$ cat config.mk
export PLATFORM = asap7
export DESIGN_NAME = mdu_hilo
export DESIGN_NICKNAME = d
export VERILOG_FILES = /design/src/rtl/mdu_pkg.sv /design/src/rtl/mdu_iter.sv /design/src/rtl/mdu_hilo.sv
export SDC_FILE = /design/constraint.sdc
export NUM_CORES = 1
export LEC_CHECK = 0
export BUFFER_PORTS_ARGS = -buffer_cell BUFx2_ASAP7_75t_R
export CELL_PAD_IN_SITES_DETAIL_PLACEMENT = 1
export CELL_PAD_IN_SITES_GLOBAL_PLACEMENT = 1
export CORE_ASPECT_RATIO = 2
export CORE_UTILIZATION = 45
export CORNER = WC
export DETAILED_ROUTE_END_ITERATION = 8
export MAX_ROUTING_LAYER = M5
export PLACE_DENSITY_LB_ADDON = 0.25
export SYNTH_ARGS = -nofsm -noshare
export SYNTH_HDL_FRONTEND = slang
export SYNTH_SLANG_ARGS = --single-unit
$ cat constraint.sdc
# times in ps, capacitances in fF
create_clock -name clk -period 1400 [get_ports clk]
set_input_delay 70 -clock clk [delete_from_list [all_inputs] [get_ports clk]]
set_output_delay 70 -clock clk [all_outputs]
set_load 2 [all_outputs]
$ cat src/rtl/mdu_pkg.sv
// Shared definitions for the HI/LO multiply/divide unit: op encodings,
// FSM state enumeration and the default operand width.
package mdu_pkg;

    localparam int WIDTH_DEFAULT = 32;

    localparam logic [2:0] OP_MULT  = 3'd0;
    localparam logic [2:0] OP_MULTU = 3'd1;
    localparam logic [2:0] OP_DIV   = 3'd2;
    localparam logic [2:0] OP_DIVU  = 3'd3;
    localparam logic [2:0] OP_MTHI  = 3'd4;
    localparam logic [2:0] OP_MTLO  = 3'd5;

    typedef enum logic [1:0] {
        ST_IDLE   = 2'd0,
        ST_RUN    = 2'd1,
        ST_FINISH = 2'd2
    } state_e;

endpackage

$ cat src/rtl/mdu_iter.sv
// One shift-add multiply step or one restoring-divide step on magnitudes.
// Purely combinational; no flow control.
// Multiply: {acc,low} is the product shifting right, low[0] is the current multiplier bit.
module mdu_iter #(
    parameter int WIDTH = 32
) (
    input  logic             is_div_i,
    input  logic [WIDTH-1:0] acc_i,
    input  logic [WIDTH-1:0] low_i,
    input  logic [WIDTH-1:0] opnd_i,
    output logic [WIDTH-1:0] acc_o,
    output logic [WIDTH-1:0] low_o
);

    logic [WIDTH-1:0] addend;
    logic [WIDTH:0]   sum;
    logic [WIDTH:0]   rem_sh;
    logic [WIDTH-1:0] diff;
    logic             fits;

    always_comb begin
        addend = low_i[0] ? opnd_i : '0;
        sum    = {1'b0, acc_i} + {1'b0, addend};
        rem_sh = {acc_i, low_i[WIDTH-1]};
        fits   = rem_sh >= {1'b0, opnd_i};
        // Only the low bits matter: when the divisor fits, the true difference is below it.
        diff   = rem_sh[WIDTH-1:0] - opnd_i;

        if (is_div_i) begin
            acc_o = fits ? diff : rem_sh[WIDTH-1:0];
            low_o = {low_i[WIDTH-2:0], fits};
        end else begin
            acc_o = sum[WIDTH:1];
            low_o = {sum[0], low_i[WIDTH-1:1]};
        end
    end

endmodule

$ cat src/rtl/mdu_hilo.sv
// Iterative MULT/MULTU/DIV/DIVU unit owning HI/LO; MTHI/MTLO write directly.
// Latency: busy for WIDTH+1 cycles, done pulses as busy falls; starts while busy are dropped.
module mdu_hilo
    import mdu_pkg::*;
#(
    parameter int WIDTH = WIDTH_DEFAULT
) (
    input  logic             clk,
    input  logic             reset,
    input  logic             start,
    input  logic [2:0]       op,
    input  logic [WIDTH-1:0] a,
    input  logic [WIDTH-1:0] b,
    input  logic             cancel,
    output logic             busy,
    output logic             done,
    output logic [WIDTH-1:0] hi,
    output logic [WIDTH-1:0] lo
);

    localparam int CW = (WIDTH > 1) ? $clog2(WIDTH) : 1;

    state_e           state_q;
    logic [CW-1:0]    cnt_q;
    logic [WIDTH-1:0] acc_q, low_q, opnd_q;
    logic [WIDTH-1:0] hi_q, lo_q;
    logic             is_div_q, neg_res_q, neg_rem_q, div0_q;
    logic             busy_q, done_q;

    logic             op_arith, op_signed, op_div, a_neg, b_neg;
    logic [WIDTH-1:0] a_mag, b_mag;
    logic [WIDTH-1:0] acc_nx, low_nx;
    logic [2*WIDTH-1:0] prod;
    logic [WIDTH-1:0] res_hi_d, res_lo_d;

    always_comb begin
        op_arith  = (op == OP_MULT) || (op == OP_MULTU) || (op == OP_DIV) || (op == OP_DIVU);
        op_signed = (op == OP_MULT) || (op == OP_DIV);
        op_div    = (op == OP_DIV) || (op == OP_DIVU);
        a_neg     = op_signed & a[WIDTH-1];
        b_neg     = op_signed & b[WIDTH-1];
        a_mag     = a_neg ? -a : a;
        b_mag     = b_neg ? -b : b;
    end

    mdu_iter #(.WIDTH(WIDTH)) u_iter (
        .is_div_i (is_div_q),
        .acc_i    (acc_q),
        .low_i    (low_q),
        .opnd_i   (opnd_q),
        .acc_o    (acc_nx),
        .low_o    (low_nx)
    );

    // Sign correction of the final iteration's magnitude result.
    always_comb begin
        prod     = {acc_nx, low_nx};
        res_hi_d = acc_nx;
        res_lo_d = low_nx;
        if (!is_div_q) begin
            if (neg_res_q) begin
                prod = -prod;
            end
            res_hi_d = prod[2*WIDTH-1:WIDTH];
            res_lo_d = prod[WIDTH-1:0];
        end else begin
            if (neg_rem_q) begin
                res_hi_d = -acc_nx;
            end
            if (div0_q) begin
                res_lo_d = '1;
            end else if (neg_res_q) begin
                res_lo_d = -low_nx;
            end
        end
    end

    always_ff @(posedge clk or negedge reset) begin
        if (!reset) begin
            state_q   <= ST_IDLE;
            cnt_q     <= '0;
            acc_q     <= '0;
            low_q     <= '0;
            opnd_q    <= '0;
            hi_q      <= '0;
            lo_q      <= '0;
            is_div_q  <= 1'b0;
            neg_res_q <= 1'b0;
            neg_rem_q <= 1'b0;
            div0_q    <= 1'b0;
            busy_q    <= 1'b0;
            done_q    <= 1'b0;
        end else begin
            done_q <= 1'b0;
            case (state_q)
                ST_IDLE: begin
                    if (start && !cancel) begin
                        if (op_arith) begin
                            acc_q     <= '0;
                            low_q     <= op_div ? a_mag : b_mag;
                            opnd_q    <= op_div ? b_mag : a_mag;
                            is_div_q  <= op_div;
                            neg_res_q <= a_neg ^ b_neg;
                            neg_rem_q <= a_neg;
                            div0_q    <= op_div && (b == '0);
                            cnt_q     <= '0;
                            busy_q    <= 1'b1;
                            state_q   <= ST_RUN;
                        end else if (op == OP_MTHI) begin
                            hi_q <= a;
                        end else if (op == OP_MTLO) begin
                            lo_q <= a;
                        end
                    end
                end
                ST_RUN: begin
                    if (cancel) begin
                        busy_q  <= 1'b0;
                        state_q <= ST_IDLE;
                    end else if (cnt_q == CW'(WIDTH - 1)) begin
                        acc_q   <= res_hi_d;
                        low_q   <= res_lo_d;
                        state_q <= ST_FINISH;
                    end else begin
                        acc_q <= acc_nx;
                        low_q <= low_nx;
                        cnt_q <= cnt_q + 1'b1;
                    end
                end
                ST_FINISH: begin
                    if (!cancel) begin
                        hi_q   <= acc_q;
                        lo_q   <= low_q;
                        done_q <= 1'b1;
                    end
                    busy_q  <= 1'b0;
                    state_q <= ST_IDLE;
                end
                default: begin
                    busy_q  <= 1'b0;
                    state_q <= ST_IDLE;
                end
            endcase
        end
    end

    assign busy = busy_q;
    assign done = done_q;
    assign hi   = hi_q;
    assign lo   = lo_q;

endmodule

; Word level (Yosys, flattened, before mapping)
; Cells that the tools add are included.
[op_classes]
reduce_logical = 20
n_mul = 0
n_bitwise = 3
mux = 51
order_cmp = 1
addsub = 8
eq_ne = 19
shift = 0
div = 0
[ops]
columns = cell, count
row1 = $mux 32, 30
row2 = $pmux 32 s2, 4
row3 = $neg 32->32, 4
row4 = $mux 64, 1
row5 = $neg 64->64, 1
row6 = $add 32x32->33, 1
row7 = $ge 33x32->1, 1
row8 = $logic_not 32->1, 1
row9 = $sub 32x32->32, 1
row10 = $mux 5, 4
row11 = $ne 2x2->1 const B, 10
row12 = $pmux 5 s2, 1
row13 = $reduce_and 5->1, 2
row14 = $reduce_and 3->1, 3
row15 = $mux 2, 4
row16 = $eq 3x2->1 const B, 2
row17 = $eq 3x3->1 const B, 2
row18 = $reduce_and 6->1, 1
row19 = $add 5x1->5 const B, 1
row20 = $eq 5x5->1 const B, 1
row21 = $logic_or 1x1->1, 5
row22 = $mux 1, 5
row23 = $pmux 2 s2, 1
row24 = $reduce_and 4->1, 1
row25 = other kinds (12), 15
[word_totals]
mem_bits_rw = 0
output_inout_bits = 66
n_memories = 0
latchBits = 0
regBits = 173
romBits = 0

; Logic depth before layout (Yosys ltp)
; Gate-level depths: netlist of the first run.
[depth]
word_depth = 10
depth_mapped = 24

; Modules after synthesis
; From an unflattened synthesis of the first run, not the netlist that was laid out.
[hier_totals]
hier_cells = 2392
hier_area_um2 = 292.198
[by_module_without_submodules]
columns = module, seq_area_each_um2, cells_each, area_each_um2, n_inst
row1 = mdu_hilo, 65.581, 1411, 186.857, 1
row2 = mdu_iter, 0.000, 981, 105.340, 1

; Worst setup path before layout of the first run
; OpenSTA, ideal clock, no wires.
[synth_path]
path_type = register to register
startpoint = register low_q[0]
endpoint = register acc_q[29]
arrival_time_ps = 1129.8
path_stages_with_launch = 24
synth_period_minus_slack_ps = 1163.1
path_buffers = 7
slack_ps = 236.9
required_time_ps = 1366.7
setup_ps = 33.3
path_cell_list = DFFASRHQNx1 > BUFx3 > BUFx3 > BUFx3 > BUFx2 > BUFx2 > BUFx2 > OR2x2 > FAx1 > INVx1 > AO21x1 > AO221x1 > AO21x1 > AND2x2 > AO21x1 > XNOR2x2 > AO221x1 > AND4x1 > AND4x1 > AND5x1 > AO21x1 > XOR2x1 > AO32x1 > BUFx2
[synth_via]
elab_chain_len = 9
word_cells_on_any_way = 12
cone_classes = add/sub: 3 / mux: 9
[synth_lines]
columns = element, line
row1 = from (decl), mdu_hilo.sv:25  ; logic [WIDTH-1:0] acc_q, low_q, opnd_q;
row2 = from (signal assigned), mdu_hilo.sv:100  ; low_q <= op_div ? a_mag : b_mag;
row3 = from (signal assigned), mdu_hilo.sv:122  ; low_q <= res_lo_d;
row4 = from (signal assigned), mdu_hilo.sv:126  ; low_q <= low_nx;
row5 = $mux 32, mdu_iter.sv:22  ; addend = low_i[0] ? opnd_i : '0;
row6 = $add 32x32->33, mdu_iter.sv:23  ; sum = {1'b0, acc_i} + {1'b0, addend};
row7 = $mux 32, mdu_iter.sv:29  ; if (is_div_i) begin
row8 = $neg 64->64 / $neg 32->32 (equally long branches), "mdu_hilo.sv:62, mdu_hilo.sv:68"
row9 = $mux 64 / $mux 32 (equally long branches), "mdu_hilo.sv:61, mdu_hilo.sv:67"
row10 = $mux 32, mdu_hilo.sv:60  ; if (!is_div_q) begin
row11 = $mux 32 (*), mdu_hilo.sv:120  ; end else if (cnt_q == CW'(WIDTH - 1)) begin
row12 = $mux 32 (*), mdu_hilo.sv:117  ; if (cancel) begin
row13 = $pmux 32 s2 (*), mdu_hilo.sv:95  ; case (state_q)
row14 = to (signal assigned), mdu_hilo.sv:121  ; acc_q <= res_hi_d;
row15 = to (signal assigned), mdu_hilo.sv:125  ; acc_q <= acc_nx;
row16 = to (decl), mdu_hilo.sv:25
; Every way passes the cells marked *; elsewhere a longest branch is shown, timed or not. The select of a mux whose other input is x is not followed.
; A chain may end at the register's enable or synchronous reset.

; Final worst setup path of the first run
[layout_path]
startpoint = register opnd_q[17]
endpoint = register acc_q[28]
[layout_via]
elab_chain_len = 9
word_cells_on_any_way = 15
cone_classes = add/sub: 4 / order compare: 1 / mux: 10
[layout_lines]
columns = element, line
row1 = from (decl), mdu_hilo.sv:25
row2 = from (signal assigned), mdu_hilo.sv:101  ; opnd_q <= op_div ? b_mag : a_mag;
row3 = $mux 32 (tied with other cells), mdu_iter.sv:22
row4 = $add 32x32->33 / $mux 32 (equally long branches), "mdu_iter.sv:23, mdu_iter.sv:30"
row5 = $mux 32, mdu_iter.sv:29
row6 = $neg 64->64 / $neg 32->32 (equally long branches), "mdu_hilo.sv:62, mdu_hilo.sv:68"
row7 = $mux 64 / $mux 32 (equally long branches), "mdu_hilo.sv:61, mdu_hilo.sv:67"
row8 = $mux 32, mdu_hilo.sv:60
row9 = $mux 32 (*), mdu_hilo.sv:120
row10 = $mux 32 (*), mdu_hilo.sv:117
row11 = $pmux 32 s2 (*), mdu_hilo.sv:95
; Marks and branches as above.

==> results of run 1 <==
power by group through the flow:
stage	Combinational [uW]	Sequential [uW]	Clock (uW)
floorplan	832	235	0
global placement	927	287	0
detailed placement	931	288	0
CTS	936	286	130
global route	979	292	134
finish	951	287	129
placed cells by master (no fill, tap or decap), types with 16 or more instances in the layout:
cell type,instances
AND4x1,63
BUFx16f,16
AO221x1,28
XNOR2x2,195
AO22x1,33
AO32x1,46
DFFASRHQNx1,173
OAI21x1,35
INVx1,154
NOR2x1,70
BUFx2,174
AOI21x1,120
OA211x2,137
OR3x1,100
TIEHIx1,173
OR4x1,38
MAJx2,30
OA21x2,92
AND2x2,164
NAND2x1,125
XOR2x2,42
OR2x2,77
AO21x1,241
AND3x1,107
OR5x1,24
state kept, by name, indices dropped and copies added, names as in the netlist, 2 cells and up:
register and count:
acc_q 32, hi 32, lo 32, low_q 32
opnd_q 32, cnt_q 5, state_q 2
metal layers:
| layer | GRT usage (%) | vias up | share of wire, % |
|---|---|---|---|
| M7 | - | - | 0 |
| M6 | - | 0 | 0 |
| M5 | 5.37 | 0 | 4.9 |
| M4 | 2.59 | 199 | 8.6 |
| M3 | 34.2 | 1780 | 53 |
| M2 | 32.6 | 14900 | 34 |
| M1 | - | 8879 | - |
cell type report:
type                       count  area, sq um  area share [%]
clock buffer                  18         5.48            1.72
clock inverter                14         2.36           0.740
inverter                     155         6.81            2.13
multi-input combinational   1882          210            65.6
sequential                   173         65.6            20.5
tap                          268         7.81            2.45
tie                          173         7.57            2.37
timing repair buffer         188         14.1            4.42
worst min path at each step:
stage / cells past startpoint / endpoint / slack (ps) / from
2_1_floorplan: 0 / acc_q[0]$_DFFE_PN0P_ / 42 / reset
3_3_place_gp: 1 / div0_q$_DFFE_PN0P_ / 82 / div0_q$_DFFE_PN0P_
3_5_place_dp: 1 / div0_q$_DFFE_PN0P_ / 83 / div0_q$_DFFE_PN0P_
4_1_cts: 3 / low_q[16]$_DFFE_PN0P_ / 0.6 / reset
5_1_grt: 4 / opnd_q[30]$_DFFE_PN0P_ / 19 / a[30]
6_report: 4 / opnd_q[30]$_DFFE_PN0P_ / 23 / a[30]
through the flow:
step           power [uW]  worst slack (ps)  utilization, %
5_1_grt              1400               214            48.8
4_1_cts              1350               257            48.8
6_report             1370               231            48.8
3_3_place_gp         1210               280            47.5
3_5_place_dp         1220               262            47.5
2_1_floorplan        1070               237               -
kinds of logic (layout without fill, tap and decap cells):
family	Yosys count	count (layout)	synth area share, %
fa+ha+maj	32	32	1.46
other cells	1	173	0.0147
xor+xnor	240	240	13.0
buf+inv	358	375	7.35
simple gates	797	797	24.7
flops	173	173	22.1
compound gates	813	813	31.4
worst max-delay path, stage by stage (launching register included):
cell and delay [ps]:
DFFASRHQNx1 167, XNOR2x2 80, AND4x1 70, AND4x1 52
AND5x1 58, OA22x2 39, AO211x2 111, BUFx2 99
AND4x1 57, OR3x1 52, AND4x1 96, AND4x1 92
AO31x2 43, AO22x1 38, XOR2x2 36, AO21x1 26
==> metrics.md, run 1 <==
| Metric | Value |
|---|---|
| FFs w/ async S/R, synth | 100% |
| Die H | around 38 um |
| Core area | about 650 sq um |
| Fin crit share | a little over four fifths |
| Final Hold Viols | 0 |
| Total CTS buffers | 17 |
| Peak VDD IR | 0.00147 V |
| Syn Std Cell Area | a little under 300 sq um |
| P_sw | 649 uW |
| Status | finished clean |
| Share of layout cells above drive strength 1 | a little under 40% |
| Row count | 134 |
| Die Wd | roughly 20 um |
| Top_reg_cell synth | DFFASRHQNx1 |
| Detailed placer's ending HPWL | 7.84 mm |
| Initial Util | between 40 and 50% |
| Final ANT Viol Nets | 0 |
| Ys Warns | 1 |
| DRT Wirelength | 10.1 mm |
| Vias in the first global route | 22300 |
| Max Clock Freq | about 0.86 GHz |
| Crit path capture | acc_q[28]$_DFFE_PN0P_ |
| Fill count | 4521 |
| CTS H-tree depth | 4 |
| Post-CTS Setup Bufs | 0 |
| Crit end category | flip-flop |
| DR WL/cell | 3.53 um |
| Power per standard cell area | roughly 4300 nW/um^2 |
| Number of non-filler instances in the completed layout | 2871 |
| First-pass GRT wire length | 14.4 mm |
| Post-cts sizing count | 0 |
| Post-route setup TNS | 0 ps |
| Vias | approximately 26000 |
| WS Path Type | flip-flop to flip-flop |
| Clock slew at reported path FFs | approximately 23 ps |
| Worst endpoint data arrival time | 1257 ps |
| Nets | 2663 |
| GRT Util Overall | around 20% |
| Int Pwr | roughly 700 uW |
| Overflow after GRT | 0 |
| Post-synth cell types | 45 |
| Hold buffers post-CTS | 6 |
| Count of max-cap constraint violations | 0 |
| Sequential share of power | 21.0% |
| Hold Slack | 23.4 ps |
| Post-layout instance area | 319 sq um |
| Largest net degree at the start of global routing | 82 |
| Port Buf Inserts | 136 |
| DRT iter0 DRCs | 567 |
| DRC | 0 |
| Mean Syn Cell Area | 0.123 sq um |
| Area growth, synth to finish | 7.50% |
| Final setup viols | 0 |
| Unrepaired setup endpoints after global routing | no |
| Io pins | 137 |
| Switching fraction of total power | between 40 and 50% |
| CP Launch Point | opnd_q[17]$_DFFE_PN0P_ |
| Bufs on Longest Clock Path | 2 |
| CTS tree | built |
| M2 Routed Length | 3.43 mm |
| Register area share after synthesis | between 20% and 30% |
| Synth top area share | between 20% and 30% |
| Post-synthesis register bit count | 173 |
| Reg-to-reg critical path endpoint | acc_q[28]$_DFFE_PN0P_ |
| WP data required | 1488 ps |
| Clock Power Share | 9.4% |
| Die footprint | roughly 770 sq um |
| Reg2Reg Setup Slack | 231 ps |
| Final slew viol count | 0 |
| R2r startpoint | opnd_q[17]$_DFFE_PN0P_ |
| Worst-case reg-to-reg path depth | 15 |
| # clock sinks | 173 |
| Clk_skew | between 10 and 15 ps |
| Placed Instances | 2832 |
| Mapped Cells | roughly 2400 |
| Worst-Margin Slew | 273 ps |
| Logic pwr share | 69.6% |
| Slew headroom | 14.8% |
| M3 WL post-DR | 5.34 mm |
| Critical path launch point type | flip-flop |
| M4 routed WL | just under 900 um |
| Commonest cells in the netlist | AO21x1 (241), XNOR2x2 (195), BUFx2 (188), DFFASRHQNx1 (173), AND2x2 (164) |
| Leakage | 3.41 uW |
| First-pass DRT Iterations | 7 |
| HP Class | primary input to flip-flop |
| Placed inst area | 311 sq um |
| Antenna diodes | 0 |
| Worst-skew pair later-pin latency | 124 ps |
| Most area-hungry cell type in the Yosys netlist | DFFASRHQNx1 |
| Max Fanout on Critical Path | 26 |
| Count leader, synth | AO21x1 |
| Clock root cell | BUFx8 |
| Synth area leaders | DFFASRHQNx1 (22%), XNOR2x2 (11%), AO21x1 (7.1%) |
| RD Place Congestion | approximately 0.75 |
| Vias per cell | about 9 |
| Minimum clock period | 1169 ps |
Power figures use the tool's default switching activity.
==> inputs of run 2 (changes only) <==
--- a/config.mk
+++ b/config.mk
@@ -5,11 +5,12 @@
 export SDC_FILE = /design/constraint.sdc
 export NUM_CORES = 1
 export LEC_CHECK = 0
+export ABC_AREA = 1
 export BUFFER_PORTS_ARGS = -buffer_cell BUFx2_ASAP7_75t_R
 export CELL_PAD_IN_SITES_DETAIL_PLACEMENT = 1
 export CELL_PAD_IN_SITES_GLOBAL_PLACEMENT = 1
 export CORE_ASPECT_RATIO = 2
-export CORE_UTILIZATION = 45
+export CORE_UTILIZATION = 44
 export CORNER = WC
 export DETAILED_ROUTE_END_ITERATION = 8
 export MAX_ROUTING_LAYER = M5
==> constraint.sdc (replaced) <==
# times in ps, capacitances in fF
create_clock -name clk -period 1000 [get_ports clk]
set_input_delay 50 -clock clk [delete_from_list [all_inputs] [get_ports clk]]
set_output_delay 50 -clock clk [all_outputs]
set_load 2 [all_outputs]
==> metrics.md, run 2 <==
| Metric | Value |
|---|---|
| Placed inst area | about 350 sq um |
| Reg-to-reg critical path endpoint | acc_q[12]$_DFFE_PN0P_ |
| Core area | about 740 sq um |
| Final ANT Viol Nets | 0 |
| Simple-Gate Fraction of Synth Area | about a third |
| Bufs on Longest Clock Path | 2 |
| Fill count | 5558 |
| Die footprint | between 800 and 900 sq um |
| Crit end category | flip-flop |
| Synth top area share | 20.0% |
| WP data required | 1084 ps |
| Count of max-cap constraint violations | 0 |
| Largest family of logic cells by synthesized area | simple AND/OR/NAND/NOR gates |
| Final setup viols | 0 |
| Most frequent cells in the layout | NOR2x1 (476), INVx1 (423), NAND2x1 (391) |
| DRT iter0 DRCs | about 540 |
| M3 WL post-DR | 7.16 mm |
| Clock root cell | BUFx8 |
| Adder-Cell Fraction of Synth Area | 0.164% |
| GRT Util Overall | around 22% |
| Register area share after synthesis | 20.0% |
| Top Layer Used | M5 |
| CP max stage delay | around 120 ps |
| Total CTS buffers | 17 |
| Delay-heaviest family, CP | simple AND/OR/NAND/NOR gates |
| # clock sinks | about 170 |
| Clock slew at reported path FFs | 26 ps |
| Minimum clock period | 980 ps |
| Row count | 142 |
| Share of layout cells above drive strength 1 | 25.1% |
| Reg2Reg Setup Slack | between 20 and 25 ps |
| CP max-delay cell | DFFASRHQNx1 |
| Hold Slack | 6.85 ps |
| WS Path Type | flip-flop to flip-flop |
| Pwr Total | 1710 uW |
| Post-synth cell types | 39 |
| Largest net degree at the start of global routing | 77 |
| Post-synthesis register bit count | 173 |
| DR WL/cell | 3.43 um |
| Slew headroom | approximately 17% |
| DRC | 0 |
| Vias | 27700 |
| Initial Util | 44.4% |
| R2r startpoint | acc_q[9]$_DFFE_PN0P_ |
| Vias per cell | 7.65 |
| Ys Warns | 1 |
| Nets | about 3400 |
| HP Class | primary input to flip-flop |
| Final slew viol count | 0 |
| Crit path buffers/inverters | 4 |
| Hold Path Stages | 4 |
| M4 routed WL | 686 um |
| Post-route setup TNS | 0 ps |
| Post-layout instance area | 364 sq um |
| Syn Std Cell Area | 328 sq um |
| Most area-hungry cell type in the Yosys netlist | DFFASRHQNx1 |
| Commonest cells in the netlist | NOR2x1 (476), INVx1 (427), NAND2x1 (391), OAI21x1 (233), AO21x1 (221) |
| Unrepaired setup endpoints after global routing | no |
| Critical Path, Cell by Cell | INVx1 > NAND2x1 > AOI21x1 > INVx1 > OAI21x1 > AOI21x1 > OAI21x1 > NAND2x1 > NAND3x1 > NOR2x1 > NOR2x1 > BUFx2 > NOR2x1 > NAND2x1 > NOR2x1 > AND2x2 > OAI21x1 > INVx1 > NOR2x1 > OAI21x1 > OAI21x1 |
| Max Fanout on Critical Path | 5 |
| Port Buf Inserts | between 100 and 150 |
| Mean Syn Cell Area | around 0.11 sq um |
| Worst-case reg-to-reg path depth | 21 |
| XOR/XNOR Fraction of Synth Area | 8.50% |
| Final Hold Viols | 0 |
| Detailed placer's ending HPWL | ~11 mm |
| First-pass GRT wire length | roughly 17 mm |
| Clk_skew | around 17 ps |
| Top_reg_cell synth | DFFASRHQNx1 |
| DRT Wirelength | 12.4 mm |
| First-pass DRT Iterations | 4 |
| Hold endpoint | opnd_q[23]$_DFFE_PN0P_ |
| Min-delay src | b[23] |
| Compound-Gate Fraction of Synth Area | between 20% and 30% |
| Worst endpoint data arrival time | 1064 ps |
| Die H | 40.6 um |
| Overflow after GRT | 0 |
| FFs w/ async S/R, synth | 100% |
| Synth area leaders | DFFASRHQNx1 (20%), NOR2x1 (13%), NAND2x1 (10%) |
| CTS H-tree depth | 4 |
| Count leader, synth | NOR2x1 |
| Most common cell after layout, fill and taps aside | NOR2x1 |
| Max Clock Freq | 1.02 GHz |
| Critical path launch point type | flip-flop |
| Antenna diodes | 0 |
| Final Util | 49.2% |
| Leakage | 3.90 uW |
| M2 Routed Length | 3.30 mm |
| Die Wd | 21.3 um |
| Peak VDD IR | 0.00233 V |
| CTS tree | built |
| Area growth, synth to finish | 10.8% |
| Status | finished clean |
| Io pins | 137 |
| RD Place Congestion | 0.851 |
| Vias in the first global route | 26600 |
| Worst-Margin Slew | 264 ps |
| Worst-skew pair later-pin latency | around 130 ps |
| Mapped Cells | approximately 3000 |
| Fin crit share | a little over nine tenths |
| Power per standard cell area | 4690 nW/um^2 |
==> run 2: worst max-delay path by stage <==
| stage | from | end | slack [ps] | cells after the start |
|---|---|---|---|---|
| after floorplan | low_q[0]$_DFFE_PN0P_ | acc_q[18]$_DFFE_PN0P_ | 131 | 23 |
| after global placement | acc_q[13]$_DFFE_PN0P_ | acc_q[12]$_DFFE_PN0P_ | 47 | 21 |
| after detailed placement | acc_q[13]$_DFFE_PN0P_ | acc_q[12]$_DFFE_PN0P_ | 39 | 21 |
| after CTS | acc_q[13]$_DFFE_PN0P_ | acc_q[25]$_DFFE_PN0P_ | 7 | 23 |
| after global routing | acc_q[9]$_DFFE_PN0P_ | acc_q[12]$_DFFE_PN0P_ | 5 | 21 |
| final | acc_q[9]$_DFFE_PN0P_ | acc_q[12]$_DFFE_PN0P_ | 20 | 21 |
==> run 2: what timing repair did <==
item	CTS	global route
hold buffers	14	1
setup buffers	0	6
hold endpoints to repair	85	1
setup endpoints to repair	0	3
==> run 2: power by group <==
| group | switching, uW | leakage, uW | internal (uW) | total, uW |
|---|---|---|---|---|
| logic | 794 | 3.35 | 459 | 1260 |
| clock network | 89.5 | 0.157 | 102 | 191 |
| registers | 52.6 | 0.387 | 206 | 258 |
| total | 936 | 3.90 | 767 | 1710 |
==> run 2: layout make-up <==
class / count / area, sq um / area share [%]
well taps: 284 / 8.28 / 2.28
flip-flops and latches: 173 / 65.6 / 18.0
inverters: 442 / 19.7 / 5.42
multi-input cells: 2232 / 232 / 63.7
repair buffers: 285 / 21.8 / 6.00
tie cells: 173 / 7.57 / 2.08
clock inverters: 15 / 3.76 / 1.03
clock buffers: 17 / 5.31 / 1.46
==> run 2: metal layers <==
metal	track usage [%]	vias to the layer above
M7	-	-
M6	-	0
M5	11.2	0
M4	1.66	304
M3	41.8	1501
M2	27.1	15900
M1	-	10100
==> run 2: cells by family (layout without fill, tap and decap cells) <==
| kind of cell | Yosys count | after routing |
|---|---|---|
| simple gates | 1162 | 1162 |
| flops | 173 | 173 |
| compound gates | 893 | 893 |
| buf+inv | 582 | 759 |
| other cells | 1 | 173 |
| fa+ha+maj | 3 | 3 |
| xor+xnor | 174 | 174 |
==> run 2: metrics by stage <==
step | setup slack, ps | std cells
after floorplan | 131 | 3160
after global placement | 46.7 | 3568
after detailed placement | 39.3 | 3568
after CTS | 6.94 | 3614
after global routing | 5.19 | 3621
final | 20.1 | 3621
==> run 2: worst reg2reg max path, stage delays in order (launching register included) <==
cell,delay [ps]
DFFASRHQNx1,123
INVx1,65
NAND2x1,37
AOI21x1,30
INVx1,20
OAI21x1,37
AOI21x1,39
OAI21x1,26
NAND2x1,40
NAND3x1,77
NOR2x1,49
NOR2x1,40
BUFx2,47
NOR2x1,25
NAND2x1,43
NOR2x1,43
AND2x2,43
OAI21x1,24
INVx1,24
NOR2x1,39
OAI21x1,27
OAI21x1,38
==> inputs of run 3 (changes only) <==
--- a/config.mk
+++ b/config.mk
@@ -10,7 +10,7 @@
 export CELL_PAD_IN_SITES_DETAIL_PLACEMENT = 1
 export CELL_PAD_IN_SITES_GLOBAL_PLACEMENT = 1
 export CORE_ASPECT_RATIO = 2
-export CORE_UTILIZATION = 44
+export CORE_UTILIZATION = 45
 export CORNER = WC
 export DETAILED_ROUTE_END_ITERATION = 8
 export MAX_ROUTING_LAYER = M5
==> constraint.sdc (replaced) <==
# times in ps, capacitances in fF
create_clock -name clk -period 1142 [get_ports clk]
set_input_delay 57.1 -clock clk [delete_from_list [all_inputs] [get_ports clk]]
set_output_delay 57.1 -clock clk [all_outputs]
set_load 2 [all_outputs]
==> metrics.md, run 3 (same netlist as run 2, synthesis figures left out) <==
| Metric | Value |
|---|---|
| Status | finished clean |
| # clock sinks | 173 |
| Reg2Reg Setup Slack | 68 ps |
| Nets | 3303 |
| HP Class | primary input to async pin |
| Setup WS pre-CTS | 94.9 ps |
| Minimum clock period | 1074 ps |
| First-pass DRT Iterations | 5 |
| Die H | around 40 um |
| Port Buf Inserts | 136 |
| Max Fanout on Critical Path | 20 |
| Final WS setup | 68.1 ps |
| Unrepaired setup endpoints after global routing | no |
| Post-layout instance area | 357 sq um |
| R2r startpoint | opnd_q[20]$_DFFE_PN0P_ |
| Largest net degree at the start of global routing | 90 |
| Clock slew at reported path FFs | 23 ps |
| Worst endpoint data arrival time | 1162 ps |
| RD Place Congestion | approximately 0.75 |
| DRC | 0 |
| Overflow after GRT | 0 |
| Worst-case reg-to-reg path depth | 20 |
| Row count | 141 |
| Io pins | 137 |
| Total CTS buffers | 17 |
| DR WL/cell | 3.42 um |
| WP data required | 1230 ps |
| Area growth, synth to finish | 8.62% |
| WS Path Type | flip-flop to flip-flop |
| Final ANT Viol Nets | 0 |
| DRT iter0 DRCs | 459 |
| Power per standard cell area | between 4000 and 5000 nW/um^2 |
| Critical path launch point type | flip-flop |
| Leakage | between 3 and 4 uW |
| Initial Util | 45.2% |
| Reg-to-reg critical path endpoint | acc_q[27]$_DFFE_PN0P_ |
| Bufs on Longest Clock Path | 2 |
| Vias in the first global route | around 26000 |
| Final Util | 49.1% |
| Fill count | 5419 |
| Most common cell after layout, fill and taps aside | NOR2x1 |
| Crit path capture | acc_q[27]$_DFFE_PN0P_ |
| Final slew viol count | 0 |
| Post-route setup TNS | 0 ps |
| CTS tree | built |
| Vias per cell | just under 8 |
| M4 routed WL | 709 um |
| Detailed placer's ending HPWL | 10.2 mm |
| GRT Util Overall | 21.9% |
| CTS H-tree depth | 4 |
| Share of layout cells above drive strength 1 | 22.9% |
| Fin crit share | between 90% and 100% |
| Vias | 27300 |
| Most frequent cells in the layout | NOR2x1 (476), INVx1 (423), NAND2x1 (391) |
| Count of max-cap constraint violations | 0 |
| Final setup viols | 0 |
| Placed inst area | 347 sq um |
| Clock root cell | BUFx8 |
| CP Launch Point | opnd_q[20]$_DFFE_PN0P_ |
| DRT Wirelength | between 10 and 15 mm |
| Worst-skew pair later-pin latency | between 100 and 150 ps |
| Die Wd | approximately 21 um |
| Slew headroom | 11.8% |
| Die footprint | 848 sq um |
| Worst-Margin Slew | 282 ps |
| Max Clock Freq | just over 0.9 GHz |
| Peak VDD IR | 0.00161 V |
| First-pass GRT wire length | 16.8 mm |
| Core area | 726 sq um |
| M2 Routed Length | 3.26 mm |
| Pwr Total | between 1000 and 1500 uW |
| M3 WL post-DR | 7.03 mm |
| Crit end category | flip-flop |
| Final Hold Viols | 0 |
| Clk_skew | 18.0 ps |
| Antenna diodes | 0 |
-- run 3: repair_timing --
action,in CTS,in global routing
endpoints found under the hold margin,57,0
setup buffers,0,0
hold buffers,11,0
-- run 3: worst min path at each step --
stage               startpoint                      to  slack, ps  cells past startpoint
finish                   reset   acc_q[25]$_DFFE_PN0P_          6                      3
global route             b[23]  opnd_q[23]$_DFFE_PN0P_          6                      4
CTS                      b[23]  opnd_q[23]$_DFFE_PN0P_          2                      4
detailed placement       reset   acc_q[21]$_DFFE_PN0P_         79                      1
global placement         reset   acc_q[21]$_DFFE_PN0P_         78                      1
floorplan                reset    acc_q[0]$_DFFE_PN0P_         29                      0
-- run 3: cell type report --
type | instances | area (sq um) | area share [%]
Multi-Input combinational cell | 2232 | 232 | 65.0
Sequential cell | 173 | 65.6 | 18.4
Inverter | 442 | 19.7 | 5.53
Timing Repair Buffer | 191 | 14.7 | 4.12
Tap cell | 282 | 8.22 | 2.31
Tie cell | 173 | 7.57 | 2.12
Clock buffer | 18 | 5.48 | 1.54
Clock inverter | 14 | 3.59 | 1.01
-- run 3: routing by layer --
metal	global-route usage, %	vias up	part of all wire (%)
M7	-	-	0
M6	-	0	0
M5	9.65	0	8.8
M4	1.73	306	5.9
M3	42.0	1591	58
M2	27.2	15600	27
M1	-	9867	-
-- run 3: power by group --
part           total (uW)  internal [uW]  switching (uW)
Combinational        1050            377             671
Clock                 168           90.0            77.5
Sequential            239            180            58.1
-- run 3: critical path, cell delays in order, from the launching register on --
cell and delay [ps]:
DFFASRHQNx1 149, XOR2x2 84, NOR2x1 26, INVx1 41, NOR2x1 42, NAND2x1 28
NOR2x1 32, AOI21x1 31, NAND2x2 42, NOR2x2 69, BUFx5 81, NOR2x1 36
OAI21x1 51, NOR2x1 55, NAND3x1 66, INVx1 39, AOI21x1 32, NOR2x1 36
NOR2x1 31, OAI21x1 20, OAI21x1 23
-- run 3: per-stage QoR --
| stage | hold WS, ps | cells |
|---|---|---|
| 2_1_floorplan | 28.9 | 3160 |
| 3_3_place_gp | 78.3 | 3482 |
| 3_5_place_dp | 78.7 | 3482 |
| 4_1_cts | 2.43 | 3525 |
| 5_1_grt | 6.35 | 3525 |
| 6_report | 6.47 | 3525 |
